## config.mk

```make
export PLATFORM = ihp-sg13g2
export DESIGN_NAME = fetch_decode_queue
export DESIGN_NICKNAME = d
export VERILOG_FILES = /design/src/rtl/fetch_decode_queue.sv
export SDC_FILE = /design/constraint.sdc
export NUM_CORES = 2
export LEC_CHECK = 0
export ABC_AREA = 1
export BUFFER_PORTS_ARGS = -buffer_cell sg13g2_buf_2
export CORE_MARGIN = 22
export CORE_UTILIZATION = 45
export CTS_CLUSTER_SIZE = 8
export DETAILED_ROUTE_END_ITERATION = 7
export GPL_TIMING_DRIVEN = 0
export SYNTH_ARGS = -nofsm -noshare
export SYNTH_HDL_FRONTEND = slang
export SYNTH_SLANG_ARGS = --single-unit
```

## constraint.sdc

```tcl
create_clock -name clock_i -period 2.7 [get_ports clock_i]
set_input_delay 0 -clock clock_i [delete_from_list [all_inputs] [get_ports clock_i]]
set_output_delay 0 -clock clock_i [all_outputs]
set_load 0.02 [all_outputs]
```

## src/rtl/fetch_decode_queue.sv

```systemverilog
// ============================================================================
// Module   : fetch_decode_queue
// Purpose  : Instruction FIFO between fetch and the stage-1 format decoder.
//            Each accepted instruction gets a unique 64-bit major ID.
// Revision : 1.0 - initial release
// ============================================================================
`default_nettype none

module fetch_decode_queue #(
    parameter int addressWidth            = 64,
    parameter int instructionWidth        = 32,
    parameter int PidSize                 = 20,
    parameter int TidSize                 = 16,
    parameter int instructionCounterWidth = 64,
    parameter int queueDepth              = 8,
    parameter int queueIndexWidth         = 3
) (
    input  logic                               clock_i,
    input  logic                               reset_i,
    input  logic                               flush_i,
    input  logic                               stall_i,
    input  logic                               fetchValid_i,
    output logic                               fetchReady_o,
    input  logic [instructionWidth-1:0]        instruction_i,
    input  logic [addressWidth-1:0]            instructionAddress_i,
    input  logic [PidSize-1:0]                 instructionPid_i,
    input  logic [TidSize-1:0]                 instructionTid_i,
    output logic                               outputEnable_o,
    output logic [instructionWidth-1:0]        instruction_o,
    output logic [addressWidth-1:0]            instructionAddress_o,
    output logic [PidSize-1:0]                 instructionPid_o,
    output logic [TidSize-1:0]                 instructionTid_o,
    output logic [instructionCounterWidth-1:0] instructionMajId_o,
    output logic [queueIndexWidth:0]           occupancy_o
);

    localparam logic [queueIndexWidth:0]           c_full_count = queueDepth[queueIndexWidth:0];
    localparam logic [queueIndexWidth:0]           c_count_one  = 1;
    localparam logic [queueIndexWidth-1:0]         c_ptr_one    = 1;
    localparam logic [instructionCounterWidth-1:0] c_maj_one    = 1;

    logic [instructionWidth-1:0]        r_mem_instr [queueDepth];
    logic [addressWidth-1:0]            r_mem_addr  [queueDepth];
    logic [PidSize-1:0]                 r_mem_pid   [queueDepth];
    logic [TidSize-1:0]                 r_mem_tid   [queueDepth];
    logic [instructionCounterWidth-1:0] r_mem_maj   [queueDepth];

    logic [queueIndexWidth-1:0]         r_wr_ptr;
    logic [queueIndexWidth-1:0]         r_rd_ptr;
    logic [queueIndexWidth:0]           r_count;
    logic [instructionCounterWidth-1:0] r_maj_counter;

    logic                               r_out_en;
    logic [instructionWidth-1:0]        r_out_instr;
    logic [addressWidth-1:0]            r_out_addr;
    logic [PidSize-1:0]                 r_out_pid;
    logic [TidSize-1:0]                 r_out_tid;
    logic [instructionCounterWidth-1:0] r_out_maj;

    logic w_full;
    logic w_push;
    logic w_pop;

    // Acceptance depends only on the pre-edge count: a full queue never
    // accepts, even while popping, which keeps ready free of input paths.
    assign w_full = (r_count == c_full_count);
    assign w_push = fetchValid_i && !w_full && !flush_i;
    assign w_pop  = !stall_i && !flush_i && (r_count != '0);

    always_ff @(posedge clock_i) begin
        if (w_push && !reset_i) begin
            r_mem_instr[r_wr_ptr] <= instruction_i;
            r_mem_addr[r_wr_ptr]  <= instructionAddress_i;
            r_mem_pid[r_wr_ptr]   <= instructionPid_i;
            r_mem_tid[r_wr_ptr]   <= instructionTid_i;
            r_mem_maj[r_wr_ptr]   <= r_maj_counter;
        end
    end

    always_ff @(posedge clock_i) begin
        if (reset_i) begin
            r_wr_ptr      <= '0;
            r_rd_ptr      <= '0;
            r_count       <= '0;
            r_maj_counter <= '0;
        end else begin
            // The ID counter survives flushes so IDs stay unique.
            if (w_push) begin
                r_maj_counter <= r_maj_counter + c_maj_one;
            end
            if (flush_i) begin
                r_wr_ptr <= '0;
                r_rd_ptr <= '0;
                r_count  <= '0;
            end else begin
                if (w_push) begin
                    r_wr_ptr <= r_wr_ptr + c_ptr_one;
                end
                if (w_pop) begin
                    r_rd_ptr <= r_rd_ptr + c_ptr_one;
                end
                case ({w_push, w_pop})
                    2'b10:   r_count <= r_count + c_count_one;
                    2'b01:   r_count <= r_count - c_count_one;
                    default: r_count <= r_count;
                endcase
            end
        end
    end

    always_ff @(posedge clock_i) begin
        if (reset_i) begin
            r_out_en    <= 1'b0;
            r_out_instr <= '0;
            r_out_addr  <= '0;
            r_out_pid   <= '0;
            r_out_tid   <= '0;
            r_out_maj   <= '0;
        end else if (flush_i) begin
            r_out_en <= 1'b0;
        end else if (!stall_i) begin
            r_out_en <= w_pop;
            if (w_pop) begin
                r_out_instr <= r_mem_instr[r_rd_ptr];
                r_out_addr  <= r_mem_addr[r_rd_ptr];
                r_out_pid   <= r_mem_pid[r_rd_ptr];
                r_out_tid   <= r_mem_tid[r_rd_ptr];
                r_out_maj   <= r_mem_maj[r_rd_ptr];
            end
        end
    end

    assign fetchReady_o         = !w_full;
    assign occupancy_o          = r_count;
    assign outputEnable_o       = r_out_en;
    assign instruction_o        = r_out_instr;
    assign instructionAddress_o = r_out_addr;
    assign instructionPid_o     = r_out_pid;
    assign instructionTid_o     = r_out_tid;
    assign instructionMajId_o   = r_out_maj;

endmodule

`default_nettype wire

```

# After elaboration in Yosys (flattened, before gate mapping)
# Memory sizes are Yosys's and may differ from the RTL's. A register that Yosys moved wholly into a read port is not among the register bits.
# Index checks and enable logic that the tools add are counted.
[classes]
add_sub_neg = 5
n_mul = 0
div_mod_pow = 0
magnitude_cmp = 0
n_eq_ne = 3
n_shift = 0
n_mux = 3
bitwise_logic = 2
n_reduce_logical = 13
[op_table]
columns = ["operator", "count"]
rows = [
  ["adder 64 x 1 -> 64 bit (second input constant)", 1],
  ["one-hot mux 4 bit (2 select lines)", 1],
  ["adder 3 x 1 -> 3 bit (second input constant)", 2],
  ["logical AND 1 bit", 5],
  ["adder 4 x 1 -> 4 bit (second input constant)", 1],
  ["== test 4 bit (second input constant)", 1],
  ["logical NOT 1 bit", 4],
  ["nonzero test 4 bit", 1],
  ["subtractor 4 x 1 -> 4 bit (second input constant)", 1],
  ["AND reduction 3 bit", 1],
  ["== test 2 x 1 -> 1 bit (second input constant)", 1],
  ["== test 2 bit (second input constant)", 1],
  ["two-way mux 1 bit", 2],
  ["NOT 1 bit", 2],
  ["nonzero test 2 bit", 1],
  ["OR reduction 2 bit", 1],
]
[totals]
register_bits = 75
latchBits = 0
ramBits = 1568
rom_bits = 0
inputBits = 137
wordCells = 36
n_memories = 5
[memory_table]
columns = ["name", "words", "word_bits", "rd", "rd_ports_with_merged_regs", "write_ports", "line", "rtl"]
rows = [
  ["r_mem_addr", 8, 64, 1, 1, 1, "43", "logic [addressWidth-1:0] r_mem_addr [queueDepth];"],
  ["r_mem_maj", 8, 64, 1, 1, 1, "46", "logic [instructionCounterWidth-1:0] r_mem_maj [queueDepth];"],
  ["r_mem_instr", 8, 32, 1, 1, 1, "42", "logic [instructionWidth-1:0] r_mem_instr [queueDepth];"],
  ["r_mem_pid", 8, 20, 1, 1, 1, "44", "logic [PidSize-1:0] r_mem_pid [queueDepth];"],
  ["r_mem_tid", 8, 16, 1, 1, 1, "45", "logic [TidSize-1:0] r_mem_tid [queueDepth];"],
]

# Longest topological paths before layout
[depth]
depth_word = 7
mapped_depth = 21
mapped_depth_nobuf = 17

# Worst setup path before layout
# Ideal clock, no wire load.
[synth_path]
path_kind = "reg-to-reg"
from = "register r_count[0] (netlist: occupancy_o[0])"
to = "register r_maj_counter[60]"
setup_ns = 0.124
arrival_time_ns = 1.885
path_slack_ns = 0.691
path_stages_with_launch = 19
period_less_slack_ns = 2.009
cell_sequence = "dfrbpq_1 > buf_16 > nor2_2 > nand3_1 > buf_4 > nand3_1 > buf_4 > buf_8 > nor2_2 > nand3_1 > buf_2 > nor3_2 > nand3_1 > buf_2 > nor3_2 > nand4_1 > nor3_2 > nand3_1 > a21oi_1"
[synth_via]
elab_chain_len = 4
[synth_lines]
columns = ["item", "line", "rtl"]
rows = [
  ["start, declared", "50", "logic [queueIndexWidth:0] r_count;"],
  ["start signal, assigned", "103", "2'b10: r_count <= r_count + c_count_one;"],
  ["start signal, assigned", "104", "2'b01: r_count <= r_count - c_count_one;"],
  ["start signal, assigned", "105", "default: r_count <= r_count;"],
  ["== test 4 bit", "66", "assign w_full = (r_count == c_full_count);"],
  ["logical NOT 1 bit", "-", ""],
  ["via fetchReady_o", "23", "output logic fetchReady_o,"],
  ["logical AND 1 bit (2 in series)", "67", "assign w_push = fetchValid_i && !w_full && !flush_i;"],
  ["end signal, assigned", "89", "r_maj_counter <= r_maj_counter + c_maj_one;"],
  ["end, declared", "51", "logic [instructionCounterWidth-1:0] r_maj_counter;"],
]
# The timed path passes the listed nets, and every way through them passes these cells.
# A chain may end at the register's enable or synchronous reset.

# Final worst setup path
[layout_path]
from = "register r_count[0] (netlist: occupancy_o[0])"
to = "memory r_mem_addr[3][35]"
[layout_via]
elab_chain_len = 7
[layout_lines]
columns = ["item", "line", "rtl"]
rows = [
  ["== test 4 bit", "66", ""],
  ["logical NOT 1 bit", "67", ""],
  ["logical AND 1 bit (2 in series)", "67", ""],
  ["logical AND 1 bit", "71", "if (w_push && !reset_i) begin"],
  ["two-way mux 1 bit", "71", ""],
  ["two-way mux 1 bit (implied by the code)", "73", "r_mem_addr[r_wr_ptr] <= instructionAddress_i;"],
  ["end, declared", "43", ""],
]
# No other way between the ends.

==> impl_results.md <==
- Critical path's largest stage delay: 240 ps
- Hold Path Cell Cnt: 4
- Critical Path Slowest Stage Cell: buf_4
- P per Cell Area: around 360 nW/um^2
- Violated checks: max-fanout violations
- WP data required: 3020 ps
- Root Driver: buf_16
- Post-synthesis sequential area ratio: 60.1%
- Hold_sp: instructionAddress_i[13]
- Crit end category: flop
- CTS tree: built
- Reg-to-reg startpoint: occupancy_o[0]
- IO Port Bufs: approximately 340
- Highest metal layer with signal wires: Metal5
- Final net count: between 10,000 and 15,000
- Mux cell area share after synthesis: 0%
- Max-fanout violation count: 3
- Cell variety after synth: 28
- DR vias: ~80,000
- Critical Path, Cell by Cell: buf_16 -> nor2_2 -> nand3_1 -> buf_4 -> nand3_1 -> buf_4 -> buf_8 -> buf_4 -> inv_4 -> nand2_1 -> nor2_2 -> nand3_1 -> buf_1 -> buf_4 -> buf_2 -> buf_4 -> buf_2 -> buf_4 -> o21ai_1
- Core area: around 330,000 um^2
- Crit start category: flop
- Most common cell after layout, fill and taps aside: nand2_1
- Worst Hold Margin: 239 ps
- Power Total: approximately 68 mW
- Max Slew Vio Count: 0
- DRC viols: 0
- Worst Slack Setup Final: around 11 ps
- Worst Path Arrival: around 3000 ps
- Crit share post-route: between 90% and 100%
- Main combinational cell family by area after synthesis: simple AND/OR/NAND/NOR gates
- Routed wl Metal3: approximately 230 mm
- Worst-path clk slew: about 20 ps
- Worst-margin pin slew: 762 ps
- Flops & latches, synth: ~1,800
- Fin Setup TNS: 0 ps
- Starting DRT DRC Count: 7,112
- Max FO, Critical Path: 8
- Initial antenna violation count: 8
- Worst min-delay path class: in2reg
- Pleak: roughly 9900 nW
- Critical path class: reg2reg
- ANT nets after route: 0
- Synth Cell Area: 150,000 um^2
- Clock Sinks: roughly 1,800
- Filler cells: around 18,000
- Vias per cell: 6.38
- TritonCTS buffer count: 311
- Full die area: about 390,000 um^2
- Worst r2r dst: r_mem_addr[3][35]
- Row count: 152
- Global route overflow: 0
- Max Cap Viol: 0
- Chip height: just over 600 um
- Top Family by Delay on Critical Path: buffers and inverters
- Worst vdd ir: between 0.015 and 0.02 V
- Rel. slew slack: a little over two thirds
- F_max: about 0.37 GHz
- H-tree depth: 6
- Die Span X: between 600 and 700 um
- Layout area overhead: 26.4%
- YS warnings: 1
- Tap cells: 0
- Post-synthesis simple-gate area fraction: between 20% and 30%
- Syn avg cell area: between 15 and 20 um^2
- Share of cells above drive strength 1: under 10%
- Drt wl/cell: 42.1 um
- Outcome: finished, violations left
- Maximum number of pins on one net before global-route repair: 17
- Multi-input combinational cell area: ~53,000 um^2
- Initial Utilization: a little under half
- Final setup violation count: 0
- IO Pins: 339
- Hold Vio Cnt, Final: 0
- Cell count of the worst reg-to-reg path: 19
- Final GP Congestion: 0.519
- CP Buf/Inv Count: 12
- Reg2Reg Setup Slack: 10 ps
- WL Metal2: roughly 220 mm
- Buffer depth of the longest clock path: 4
- Worst Hold Endpoint: r_mem_addr[5][13]
- Pre-antenna DRT Iters: 7
- Clock latency on the worst-skew pair: 450 ps
- GRT Total Usage: 16.8%
- Most frequent cells in the layout: nand2_1, dfrbpq_1, tiehi, o21ai_1, buf_1
- Vias in the first global route: 75,500
- Synth Instances: between 9,000 and 10,000
- First-pass GRT wire length: roughly 700 mm
- WL Metal4: around 53 mm
- Worst Skew: 10.5 ps
- Post-placement setup slack: -1260 ps
- HPWL after DPL: slightly above 400 mm
- CP dominant cell by count: buf_4
- Routed WL: ~520 mm
- Xor and xnor area share after synthesis: less than 1%
- Compound-gate portion of the synthesized area: about 15%
- Min cycle time layout: between 2000 and 3000 ps
- Reg area: about 90,000 um^2
cells by family after synthesis:
| group | count (synthesis) |
|---|---|
| AOI/OAI and AO/OA | 2393 |
| buffers and inverters | 1029 |
| other | 1 |
| xor gates and xnor gates | 4 |
| DFF | 1839 |
| and+or+nand+nor | 3776 |
stage by stage:
stage,utilization (%),cells,instance area [um^2]
2_1_floorplan,-,10900,163000
3_3_place_gp,50.2,11200,166000
3_5_place_dp,51.7,11900,171000
4_1_cts,57.1,12400,189000
5_1_grt,57.2,12400,190000
6_report,57.2,12400,190000
worst min-delay path, cell delays in order:
cell and delay, ps:
dlygate4sd3_1 340, buf_2 70, inv_1 110, o21ai_1 110
sequential cells by signal, summed over array words and instances, names as in the netlist:
name	cells
r_mem_maj	512
r_maj_counter	64
instructionTid_o	16
r_rd_ptr	3
instructionMajId_o	64
instruction_o	32
occupancy_o	4
r_wr_ptr	3
r_mem_instr	256
r_mem_addr	512
instructionPid_o	20
outputEnable_o	1
r_mem_pid	160
r_mem_tid	128
instructionAddress_o	64
cell usage after synthesis:
master | n | area (um^2)
nand2_1 | 2052 | 14900
dfrbpq_1 | 1839 | 90100
o21ai_1 | 1715 | 15600
nand3_1 | 829 | 7520
buf_1 | 751 | 5450
nand2b_1 | 662 | 6010
a21oi_1 | 507 | 4600
inv_1 | 256 | 1390
nor2_1 | 136 | 987
a22oi_1 | 105 | 1140
a221oi_1 | 65 | 943
nor3_1 | 56 | 508
buf_2 | 10 | 90.7
nand2_2 | 8 | 87.1
nor2_2 | 8 | 87.1
nand4_1 | 7 | 76.2
nor3_2 | 7 | 114
buf_8 | 5 | 118
and2_1 | 4 | 36.3
nor4_1 | 4 | 43.5
xnor2_1 | 4 | 58.1
buf_4 | 3 | 43.5
inv_2 | 3 | 21.8
nor2b_1 | 2 | 18.1
a21o_1 | 1 | 12.7
and3_1 | 1 | 12.7
buf_16 | 1 | 45.4
tiehi | 1 | 7.26
routing by layer:
layer	up-vias	GRT usage [%]
Metal5	-	1.27
Metal1	36600	-
Metal4	462	3.11
Metal2	37300	35.8
Metal3	4647	27.8
what timing repair did:
action                                  4_1_cts  5_1_grt
endpoints found under the setup margin     1737     1033
setup buffers                                 0        2
endpoints found under the hold margin      1072        0
gates resized for setup                     140      133
pin swaps                                     2        4
hold buffers                                138        0
power breakdown:
group	total, mW	internal, mW	switching [mW]
Clock	27.2	18.2	9.05
Combinational	2.22	0.784	1.43
Sequential	38.2	37.9	0.257
layout make-up:
type                       count  area share [%]
tie                         1839            7.04
buffer                       770            3.14
sequential                  1839            47.5
multi-input combinational   6173            27.8
clock buffer                 337            8.06
timing repair buffer        1157            5.67
inverter                     259           0.749
antenna                        9          0.0258
clock inverter                 1         0.00287
how the worst max path moves through the flow:
stage / depth (start not counted) / from / slack [ps] / to
finish: 19 / occupancy_o[0] / 10 / r_mem_addr[3][35]
global route: 19 / occupancy_o[0] / -10 / r_mem_addr[3][11]
CTS: 12 / r_rd_ptr[0] / -2 / instructionAddress_o[44]
detailed placement: 19 / occupancy_o[0] / -1260 / r_mem_addr[7][36]
global placement: 13 / occupancy_o[0] / -580 / instructionMajId_o[59]
floorplan: 18 / occupancy_o[0] / 690 / r_maj_counter[60]
Power figures use the tool's default switching activity.
